$ cat config.mk
export PLATFORM = ihp-sg13g2
export DESIGN_NAME = ttc_cfg_sequencer6
export DESIGN_NICKNAME = d
export VERILOG_FILES = /design/src/rtl/ttc_cfg_sequencer6.sv
export SDC_FILE = /design/constraint.sdc
export NUM_CORES = 1
export LEC_CHECK = 0
export ABC_AREA = 1
export BUFFER_PORTS_ARGS = -buffer_cell sg13g2_buf_4
export CORE_MARGIN = 30
export CORE_UTILIZATION = 48
export CTS_CLUSTER_SIZE = 4
export DETAILED_ROUTE_END_ITERATION = 10
export PLACE_DENSITY = 0.78
export SETUP_SLACK_MARGIN = 0.02
export SYNTH_ARGS = -nofsm -noshare
export SYNTH_HDL_FRONTEND = slang
export SYNTH_SLANG_ARGS = --single-unit
$ cat constraint.sdc
create_clock -name pclk6 -period 1.7 [get_ports pclk6]
set_clock_uncertainty 0.15 [all_clocks]
set_input_delay 0.34 -clock pclk6 [delete_from_list [all_inputs] [get_ports pclk6]]
set_output_delay 0.34 -clock pclk6 [all_outputs]
set_load 0.01 [all_outputs]
$ cat src/rtl/ttc_cfg_sequencer6.sv
// ttc_cfg_sequencer6
// Configuration sequencer for one TTC counter channel. Arbitrates round-robin
// between two requesters (0 = host register path, 1 = power manager). It
// latches the winning packet and replays it into the counter's register write
// port in a fixed order: disable, interval, match1..3, final control. When the
// final control value requests a restart, it waits for the counter to clear
// the restart bit. If that does not happen within TIMEOUT cycles, the
// transaction completes with err6 set.
//
// Ports
//   pclk6, n_p_reset6           clock, async active-low reset
//   req6[1:0]                   per-requester request, held until done6
//   cfg_*0_6 / cfg_*1_6         requester packets (mask, ctrl, interval, match)
//   cntr_ctrl_reg_in6[6:0]      live counter control readback
//   pwdata6[15:0], *_reg_sel6   counter register write data and strobes
//   gnt6, done6, err6, busy6    handshake and status (all registered)
//
// state    | meaning
// ---------+----------------------------------------------------------
// IDLE     | waiting for a request; arbitrates and latches the packet
// DISABLE  | writes readback with enable forced off, restart cleared
// WR_INT   | writes interval register
// WR_M1    | writes match 1 register
// WR_M2    | writes match 2 register
// WR_M3    | writes match 3 register
// WR_CTRL  | writes final control value
// WAIT_RST | waits for counter to consume restart (bit4 low) or timeout
// DONE     | completion pulse to the winner
module ttc_cfg_sequencer6 #(
  parameter logic [7:0] TIMEOUT = 8'd255
) (
  input  logic        pclk6,
  input  logic        n_p_reset6,
  input  logic [1:0]  req6,
  input  logic [4:0]  cfg_mask0_6,
  input  logic [4:0]  cfg_mask1_6,
  input  logic [6:0]  cfg_ctrl0_6,
  input  logic [6:0]  cfg_ctrl1_6,
  input  logic [15:0] cfg_int0_6,
  input  logic [15:0] cfg_m1_0_6,
  input  logic [15:0] cfg_m2_0_6,
  input  logic [15:0] cfg_m3_0_6,
  input  logic [15:0] cfg_int1_6,
  input  logic [15:0] cfg_m1_1_6,
  input  logic [15:0] cfg_m2_1_6,
  input  logic [15:0] cfg_m3_1_6,
  input  logic [6:0]  cntr_ctrl_reg_in6,
  output logic [15:0] pwdata6,
  output logic        cntr_ctrl_reg_sel6,
  output logic        interval_reg_sel6,
  output logic        match_1_reg_sel6,
  output logic        match_2_reg_sel6,
  output logic        match_3_reg_sel6,
  output logic [1:0]  gnt6,
  output logic [1:0]  done6,
  output logic        err6,
  output logic        busy6
);

  typedef enum logic [3:0] {
    IDLE, DISABLE, WR_INT, WR_M1, WR_M2, WR_M3, WR_CTRL, WAIT_RST, DONE
  } state_t;

  state_t      state, state_nxt;
  logic        ptr;
  logic        win_q, win_n;
  logic [4:0]  mask_q, mask_n;
  logic [6:0]  ctrl_q, ctrl_n;
  logic [15:0] int_q, int_n, m1_q, m1_n, m2_q, m2_n, m3_q, m3_n;
  logic [7:0]  tmo_cnt;
  logic [4:0]  sel_q, sel_n;
  logic [15:0] data_n;

  // First pending write in sequence order; callers clear bits already done.
  function automatic state_t first_wr(input logic [4:0] m);
    if (m[1])      first_wr = WR_INT;
    else if (m[2]) first_wr = WR_M1;
    else if (m[3]) first_wr = WR_M2;
    else if (m[4]) first_wr = WR_M3;
    else if (m[0]) first_wr = WR_CTRL;
    else           first_wr = DONE;
  endfunction

  // In IDLE the packet comes straight from the winner so the first write
  // state can be decoded on the grant edge; afterwards the latched copy rules.
  always_comb begin
    win_n  = win_q;
    mask_n = mask_q;
    ctrl_n = ctrl_q;
    int_n  = int_q;
    m1_n   = m1_q;
    m2_n   = m2_q;
    m3_n   = m3_q;
    if (state == IDLE) begin
      win_n  = (req6 == 2'b11) ? ptr : req6[1];
      mask_n = win_n ? cfg_mask1_6 : cfg_mask0_6;
      ctrl_n = win_n ? cfg_ctrl1_6 : cfg_ctrl0_6;
      int_n  = win_n ? cfg_int1_6  : cfg_int0_6;
      m1_n   = win_n ? cfg_m1_1_6  : cfg_m1_0_6;
      m2_n   = win_n ? cfg_m2_1_6  : cfg_m2_0_6;
      m3_n   = win_n ? cfg_m3_1_6  : cfg_m3_0_6;
    end
  end

  always_comb begin
    state_nxt = state;
    case (state)
      IDLE:     if (|req6) state_nxt = (|mask_n[4:1]) ? DISABLE : first_wr(mask_n);
      DISABLE:  state_nxt = first_wr(mask_q);
      WR_INT:   state_nxt = first_wr(mask_q & 5'b11101);
      WR_M1:    state_nxt = first_wr(mask_q & 5'b11001);
      WR_M2:    state_nxt = first_wr(mask_q & 5'b10001);
      WR_M3:    state_nxt = first_wr(mask_q & 5'b00001);
      WR_CTRL:  state_nxt = ctrl_q[4] ? WAIT_RST : DONE;
      // A cleared restart bit wins over a timeout landing on the same cycle.
      WAIT_RST: if (!cntr_ctrl_reg_in6[4] || tmo_cnt == TIMEOUT - 8'd1) state_nxt = DONE;
      DONE:     state_nxt = IDLE;
      default:  state_nxt = IDLE;
    endcase
  end

  // Strobe and data for the state being entered, so they are registered.
  always_comb begin
    sel_n  = '0;
    data_n = '0;
    case (state_nxt)
      DISABLE: begin
        sel_n[0] = 1'b1;
        data_n   = {9'd0, (cntr_ctrl_reg_in6 | 7'h01) & 7'h6F};
      end
      WR_INT:  begin sel_n[1] = 1'b1; data_n = int_n; end
      WR_M1:   begin sel_n[2] = 1'b1; data_n = m1_n;  end
      WR_M2:   begin sel_n[3] = 1'b1; data_n = m2_n;  end
      WR_M3:   begin sel_n[4] = 1'b1; data_n = m3_n;  end
      WR_CTRL: begin sel_n[0] = 1'b1; data_n = {9'd0, ctrl_n}; end
      default: ;
    endcase
  end

  always_ff @(posedge pclk6 or negedge n_p_reset6) begin
    if (!n_p_reset6) begin
      state   <= IDLE;
      ptr     <= 1'b0;
      win_q   <= 1'b0;
      mask_q  <= '0;
      ctrl_q  <= '0;
      int_q   <= '0;
      m1_q    <= '0;
      m2_q    <= '0;
      m3_q    <= '0;
      tmo_cnt <= '0;
      sel_q   <= '0;
      pwdata6 <= '0;
      gnt6    <= '0;
      done6   <= '0;
      err6    <= 1'b0;
      busy6   <= 1'b0;
    end else begin
      state   <= state_nxt;
      win_q   <= win_n;
      mask_q  <= mask_n;
      ctrl_q  <= ctrl_n;
      int_q   <= int_n;
      m1_q    <= m1_n;
      m2_q    <= m2_n;
      m3_q    <= m3_n;
      tmo_cnt <= (state == WAIT_RST) ? tmo_cnt + 8'd1 : 8'd0;
      sel_q   <= sel_n;
      pwdata6 <= data_n;
      busy6   <= (state_nxt != IDLE);
      // Pointer moves to the requester that did not win.
      if (state == IDLE && |req6) begin
        ptr  <= ~win_n;
        gnt6 <= win_n ? 2'b10 : 2'b01;
      end else begin
        gnt6 <= 2'b00;
      end
      done6 <= (state_nxt == DONE) ? (win_n ? 2'b10 : 2'b01) : 2'b00;
      err6  <= (state == WAIT_RST) && (state_nxt == DONE) && cntr_ctrl_reg_in6[4];
    end
  end

  assign cntr_ctrl_reg_sel6 = sel_q[0];
  assign interval_reg_sel6  = sel_q[1];
  assign match_1_reg_sel6   = sel_q[2];
  assign match_2_reg_sel6   = sel_q[3];
  assign match_3_reg_sel6   = sel_q[4];

endmodule

==> results of run 1 <==
[cells by family after synthesis]
kind of cell | after synthesis | synth area share [%]
DFF | 117 | 53.0
AOI/OAI and AO/OA | 169 | 15.5
and+or+nand+nor | 293 | 22.6
buffers and inverters | 130 | 8.91
[final timing paths]
check / from / to / slack [ns]
max: state[3] / pwdata6[9] / -0.005
min: cfg_m1_1_6[1] / m1_q[1] / 0.04
max reg2reg: state[3] / pwdata6[9] / -0.005
min reg2reg: tmo_cnt[6] / tmo_cnt[6] / 0.15
max in group asynchronous: n_p_reset6 / gnt6[0] / 0.87
min in group asynchronous: n_p_reset6 / m3_q[9] / 0.16
[flip-flops by register name, indices dropped and copies added (netlist names)]
signal	count
err6	1
m3_q	16
pwdata6	16
win_q	1
gnt6	2
busy6	1
mask_q	5
sel_q	5
tmo_cnt	8
ptr	1
m1_q	16
m2_q	16
done6	2
state	4
int_q	16
ctrl_q	7
[layer usage]
metal / global-route usage [%] / wire length, um / vias to the layer above
Metal2: 23.3 / 16900 / 2694
Metal5: 0 / 0 / -
Metal1: - / - / 3143
Metal3: 12.4 / 11800 / 187
Metal4: 0.0882 / 1040 / 0
[per-stage QoR]
stage               hold slack (ns)  area, um2
floorplan                     0.110      10800
global placement              0.128      14200
detailed placement            0.128      14200
CTS                          0.0194      15800
global route                 0.0201      16100
finish                       0.0350      16100
[layout make-up]
class | count | area [um2]
fill | 993 | 5970
timing repair buffer | 329 | 4100
inverter | 89 | 508
sequential | 117 | 5740
clock inverter | 11 | 59.9
multi-input combinational | 462 | 4200
clock buffer | 49 | 1500
[power breakdown]
group          switching (mW)  internal, mW  total [mW]
Clock                    1.08          2.80        3.88
Sequential              0.247          5.52        5.77
Combinational            3.03          2.34        5.37
Total                    4.36          10.7        15.0
[layout by cell type (no fill, tap or decap), drive strengths merged]
cell type,n
nor2,40
a21o,3
nor4,1
nand3,44
a21oi,65
and2,12
inv,100
nand3b,2
nor2b,13
dlygate4sd3,1
o21ai,35
nor3,24
nand2b,7
nand2,147
nand4,3
buf,377
dfrbpq,117
a22oi,66
[critical path: cells and delay by family (launching register included)]
family          cells  cell delay [ns]
simple gates       10             0.84
compound gates      1             0.06
flops               1             0.19
buf+inv             3             0.34
[what timing repair did]
| action | in CTS | in global routing |
|---|---|---|
| endpoints found under the setup margin | 12 | 18 |
| hold buffers | 1 | 0 |
| setup buffers | 2 | 17 |
| endpoints found under the hold margin | 1 | 0 |
| resized for setup | 7 | 35 |
| pin swaps | 2 | 23 |
==> results.ini, run 1 <==
[yosys]
ys_seq_area_share_pct=53.0
ffs_latches_synth=117
post-synth-top-area-cell=sg13g2_dfrbpq_1
yosysMostFrequentCell=sg13g2_nand2_1
synthFlopType=sg13g2_dfrbpq_1
syn_inst=709
synth_cell_types=28
netlist.area_leader.share_pct=53.0
synthTopCellsByCount=sg13g2_nand2_1, sg13g2_dfrbpq_1, sg13g2_inv_1
mappedNetlistNets=872
synth_warnings=1
synth_area_per_cell_um2=15.2
post_synth_main_area_contributors=sg13g2_dfrbpq_1, sg13g2_nand2_1, sg13g2_a22oi_1, sg13g2_a21oi_1, sg13g2_inv_1
synth_area_um2=10800

[grt]
antenna_found_initial=0
groute.usage.overall_pct=8.66
grt_pass1_vias=6061
grt_remaining_overflow=0
grt_max_degree=17
grt_pass1_wl_mm=43.3

[placement]
preCtsSetupSlack_ns=-0.136
post-dp-hpwl_mm=23.7
buffer_ports.inserted=188
dp.cells=978
globalplace.congestion=0.571

[floorplanning]
floorplan.die.width_um=210
initial_utilization_pct=49.0
fp.dieH_um=210
total_die_area_um2=44100
top_level_ports=190
core_area_um2=22100
num_tap_cells=0
rows=39

[worst_setup_path]
worstSetupPathType=register to register
critical_path.max_stage_delay_ns=0.19
timing.critical_path.from_type=register
timing.critical_path.to_type=register
timing.critical_path.required_ns=1.79
worstPathMaxFanout=8
cpMaxStageDelayCell=sg13g2_dfrbpq_2
worstPathCellList=nor2_2, buf_1, nand2_1, nor2_2, nand2_1, nand3_1, buf_1, a21oi_2, nand2_2, nand2_2, nor2_2, buf_1, nand2_2, nand3_1
worst-endpoint-arrival_ns=1.79
worstRegToRegCells=14

[timing]
number_of_max_fanout_violations_in_the_final_report=1
grt_setup_unrepaired=yes
hold_violations=0
timing.final.crit_share_pct=100
timing.max_slew.rel_slack_pct=90.0
worst_slew_pin_slew_ns=0.251
fin_crit_ns=1.70
worst_slack_ns=-0.00460
setup_viol=1
fmax_mhz=587
fin_tns_setup_ns=-0.00460
final-max-slew-violation-count=0

[clock_network]
skew_pair_late_insertion_delay_ns=0.36
number_of_clock_sinks=117
clk_path_buf_depth=3
ctsHtreeMaxLevel=5
cts_buffers=49
clkTransAtPathRegs_ns=0.02
cts.root.buffer_cell=sg13g2_buf_8
tritoncts=built

[run_status]
violations=max-fanout violations, negative setup slack
run_status=finished with violations

[finish]
finalCoreUtilization_pct=73.0
synthToLayoutAreaGrowth_pct=49.0
layoutNonFillerInstCount=1057
design.final.nets=1211
drive_above_1_share_pct=32.4
num_antenna_cells=0

[routing]
route.vias.total=6024
routed_via_density=5.70
postRouteAntennaNets=0
detail_route.wirelength_mm=29.7
residual_drc=0
route.detailed.wl_per_inst_um=28.1
first_iter_violations=415
drt_pass1_iterations=4

[power_and_ir_drop]
ir_worst_vdd_v=0.0151
power.density_cell_area_nw_per_um2=932
report.power.total_mw=15.0
p_leak_nw=526

[hold_path]
timing.hold.worst_path_depth=3
worstHoldPathType=primary input to register

[run]
cap_viol_max_count=0

(Power assumes the default switching activity.)
==> inputs of run 2 (changes only) <==
--- a/config.mk
+++ b/config.mk
@@ -8,10 +8,10 @@
 export ABC_AREA = 1
 export BUFFER_PORTS_ARGS = -buffer_cell sg13g2_buf_4
 export CORE_MARGIN = 30
-export CORE_UTILIZATION = 48
+export CORE_UTILIZATION = 51
 export CTS_CLUSTER_SIZE = 4
 export DETAILED_ROUTE_END_ITERATION = 10
-export PLACE_DENSITY = 0.78
+export PLACE_DENSITY = 0.79
 export SETUP_SLACK_MARGIN = 0.02
 export SYNTH_ARGS = -nofsm -noshare
 export SYNTH_HDL_FRONTEND = slang
==> constraint.sdc (replaced) <==
create_clock -name pclk6 -period 1.8 [get_ports pclk6]
set_clock_uncertainty 0.15 [all_clocks]
set_input_delay 0.36 -clock pclk6 [delete_from_list [all_inputs] [get_ports pclk6]]
set_output_delay 0.36 -clock pclk6 [all_outputs]
set_load 0.01 [all_outputs]
==> run 2 against run 1 <==
Compared with the run above: the flow finishes with violations (max-fanout violations); largest power group unchanged; power decreased by 6.2%; critical path depth shrank 2; non-clock buffer count decreased by 10; sequential cell count stayed put; clock power shrank 5%; largest cell class unchanged; via count up 3.3%.
==> results.ini, run 2 (same netlist as run 1, synthesis figures left out) <==
[clock_network]
cts.root.buffer_cell=sg13g2_buf_8  ; unchanged
clk_path_buf_depth=3  ; unchanged
tritoncts=built  ; unchanged
cts_buffers=49  ; unchanged
skew_pair_late_insertion_delay_ns=0.36  ; about the same
ctsHtreeMaxLevel=5  ; unchanged
clkTransAtPathRegs_ns=0.03  ; was 0.02 ns
number_of_clock_sinks=117  ; unchanged

[floorplanning]
core_area_um2=20800  ; was 22100 um2
fp.dieH_um=206  ; was 210 um
initial_utilization_pct=51.9  ; was 49.0%
rows=38  ; was 39
floorplan.die.width_um=206  ; was 210 um
top_level_ports=190  ; unchanged
total_die_area_um2=42300  ; was 44100 um2
num_tap_cells=0  ; unchanged

[timing]
hold_ws_ns=0.0502  ; was 0.0350 ns
fmax_mhz=561  ; was 587 MHz
timing.max_slew.rel_slack_pct=90.5  ; was 90.0%
final-max-slew-violation-count=0  ; unchanged
fin_tns_setup_ns=0  ; was -0.00460 ns
hold_violations=0  ; unchanged
setup_viol=0  ; was 1
number_of_max_fanout_violations_in_the_final_report=1  ; unchanged
worst_slack_ns=0.0185  ; was -0.00460 ns
grt_setup_unrepaired=yes  ; unchanged
worst_slew_pin_slew_ns=0.239  ; was 0.251 ns
timing.final.crit_share_pct=99.0  ; was 100%
fin_crit_ns=1.78  ; was 1.70 ns

[finish]
design.final.nets=1201  ; was 1211
layout.area.seq_um2=5740  ; about the same
finalCoreUtilization_pct=76.5  ; was 73.0%
drive_above_1_share_pct=30.1  ; was 32.4%
layoutNonFillerInstCount=1047  ; was 1057
num_antenna_cells=0  ; unchanged
final.fill_count=842  ; was 993
layout.cell_area.non_filler_um2=15900  ; was 16100 um2
commonest_non_fill_non_tap_cell_in_the_layout=sg13g2_buf_4  ; unchanged
area_used_by_multi_input_combinational_logic_um2=4150  ; was 4200 um2
layout.cells.most_common_list=sg13g2_buf_4, sg13g2_nand2_1, sg13g2_dfrbpq_1, sg13g2_buf_1, sg13g2_inv_1  ; was sg13g2_buf_4, sg13g2_nand2_1, sg13g2_dfrbpq_1, sg13g2_inv_1, sg13g2_buf_1
synthToLayoutAreaGrowth_pct=47.4  ; was 49.0%

[worst_setup_path]
cpMaxStageDelayCell=sg13g2_nor2_2  ; was sg13g2_dfrbpq_2
worstPathMaxFanout=8  ; unchanged
worstSetupPathType=register to register  ; unchanged
timing.critical_path.to_type=register  ; unchanged
worst-endpoint-arrival_ns=1.86  ; was 1.79 ns
timing.critical_path.mode_cell=sg13g2_nand3_1
timing.critical_path.from_type=register  ; unchanged
worstPathCellList=nor2_2, buf_2, buf_1, nand3_1, nand3_1, nand3b_1, nand3_1, nand3_1, nor2_2, buf_8, nand2_2, nand3_1  ; was nor2_2, buf_1, nand2_1, nor2_2, nand2_1, nand3_1, buf_1, a21oi_2, nand2_2, nand2_2, nor2_2, buf_1, nand2_2, nand3_1
cell_family_with_the_largest_share_of_critical_path_delay=simple AND/OR/NAND/NOR gates  ; unchanged
timing.reg2reg.setup_slack_ns=0.02  ; was -0.005 ns
critical_path.max_stage_delay_ns=0.20  ; was 0.19 ns
timing.critical_path.required_ns=1.88  ; was 1.79 ns
worstPathBufferInverterCount=3  ; unchanged

[routing]
metal4_wirelength_mm=1.27  ; was 1.04 mm
detail_route.wirelength_mm=30.3  ; was 29.7 mm
first_iter_violations=406  ; was 415
route.top_layer_used=Metal4  ; unchanged
residual_drc=0  ; unchanged
route.vias.total=6222  ; was 6024
detail_route.wirelength.metal2_mm=17.4  ; was 16.9 mm
postRouteAntennaNets=0  ; unchanged
routed_via_density=5.94  ; was 5.70
route.detailed.wl_per_inst_um=29.0  ; was 28.1 um
drt_pass1_iterations=5  ; was 4
dr_wl_metal3_mm=11.7  ; was 11.8 mm

[placement]
buffer_ports.inserted=188  ; unchanged
preCtsSetupSlack_ns=-0.119  ; was -0.136 ns
placedInstanceArea_um2=14000  ; was 14200 um2
globalplace.congestion=0.586  ; was 0.571
post-dp-hpwl_mm=24.2  ; was 23.7 mm
dp.cells=963  ; was 978

[run]
cap_viol_max_count=0  ; unchanged

[grt]
grt_pass1_wl_mm=44.8  ; was 43.3 mm
grt_max_degree=17  ; unchanged
grt_remaining_overflow=0  ; unchanged
groute.usage.overall_pct=9.37  ; was 8.66%
grt_pass1_vias=6166  ; was 6061
antenna_found_initial=0  ; unchanged

[power_and_ir_drop]
report.power.total_mw=14.1  ; was 15.0 mW
p_leak_nw=468  ; was 526 nW
power.density_cell_area_nw_per_um2=884  ; was 932 nW/um2
ir_worst_vdd_v=0.0297  ; was 0.0151 V

[hold_path]
worstHoldPathType=primary input to asynchronous set/reset pin  ; was primary input to register

[run_status]
run_status=finished with violations  ; unchanged
violations=max-fanout violations  ; was max-fanout violations, negative setup slack

## run 2: changes by cell type in the layout (fill, tap and decap cells not counted), moves of 3 or more
cell	before	now
sg13g2_buf_2	31	13
sg13g2_buf_1	92	98
sg13g2_nand2_1	118	122
sg13g2_nand2_2	29	25
sg13g2_nor3_1	19	23
sg13g2_nor3_2	5	1
sg13g2_buf_4	190	193
## run 2: final timing paths
| kind | to | startpoint | depth (start not counted) |
|---|---|---|---|
| worst min register to register | tmo_cnt[0] | tmo_cnt[0] | 1 |
| max in group asynchronous | pwdata6[14] | n_p_reset6 | 3 |
| worst min-delay path | int_q[13] | n_p_reset6 | 1 |
| worst max register to register | pwdata6[8] | state[3] | 12 |
| min in group pclk6 | m1_q[6] | cfg_m1_1_6[6] | 3 |
| worst max-delay path | pwdata6[8] | state[3] | 12 |
## run 2: cell type report
| class | count | area share [%] |
|---|---|---|
| clock buffer | 49 | 9.44 |
| clock inverter | 11 | 0.376 |
| inverter | 89 | 3.18 |
| multi-input combinational | 462 | 26.0 |
| sequential | 117 | 36.0 |
| timing repair buffer | 319 | 25.0 |
## run 2: power by group
group	total, mW	internal, mW	switching [mW]
clock	3.69	2.64	1.05
combinational	4.94	2.08	2.86
sequential	5.46	5.21	0.245
total	14.1	9.94	4.15
## run 2: routing by layer
| metal | global-route usage [%] | up-vias |
|---|---|---|
| Metal5 | 0 | - |
| Metal4 | 0.209 | 0 |
| Metal3 | 12.7 | 226 |
| Metal2 | 26.0 | 2871 |
| Metal1 | - | 3125 |
## run 2: repair_timing
action | 4_1_cts | 5_1_grt
gates cloned | 0 | 0
endpoints found under the setup margin | 14 | 18
hold buffers | 1 | 0
pin swaps | 0 | 18
gates resized for setup | 4 | 24
setup buffers | 4 | 19
endpoints found under the hold margin | 1 | 0
## run 2: worst register-to-register path: cells and delay by family, from the launching register on
kind / cells / stage delay (ns)
simple gates: 9 / 1.00
buf+inv: 3 / 0.32
flops: 1 / 0.19
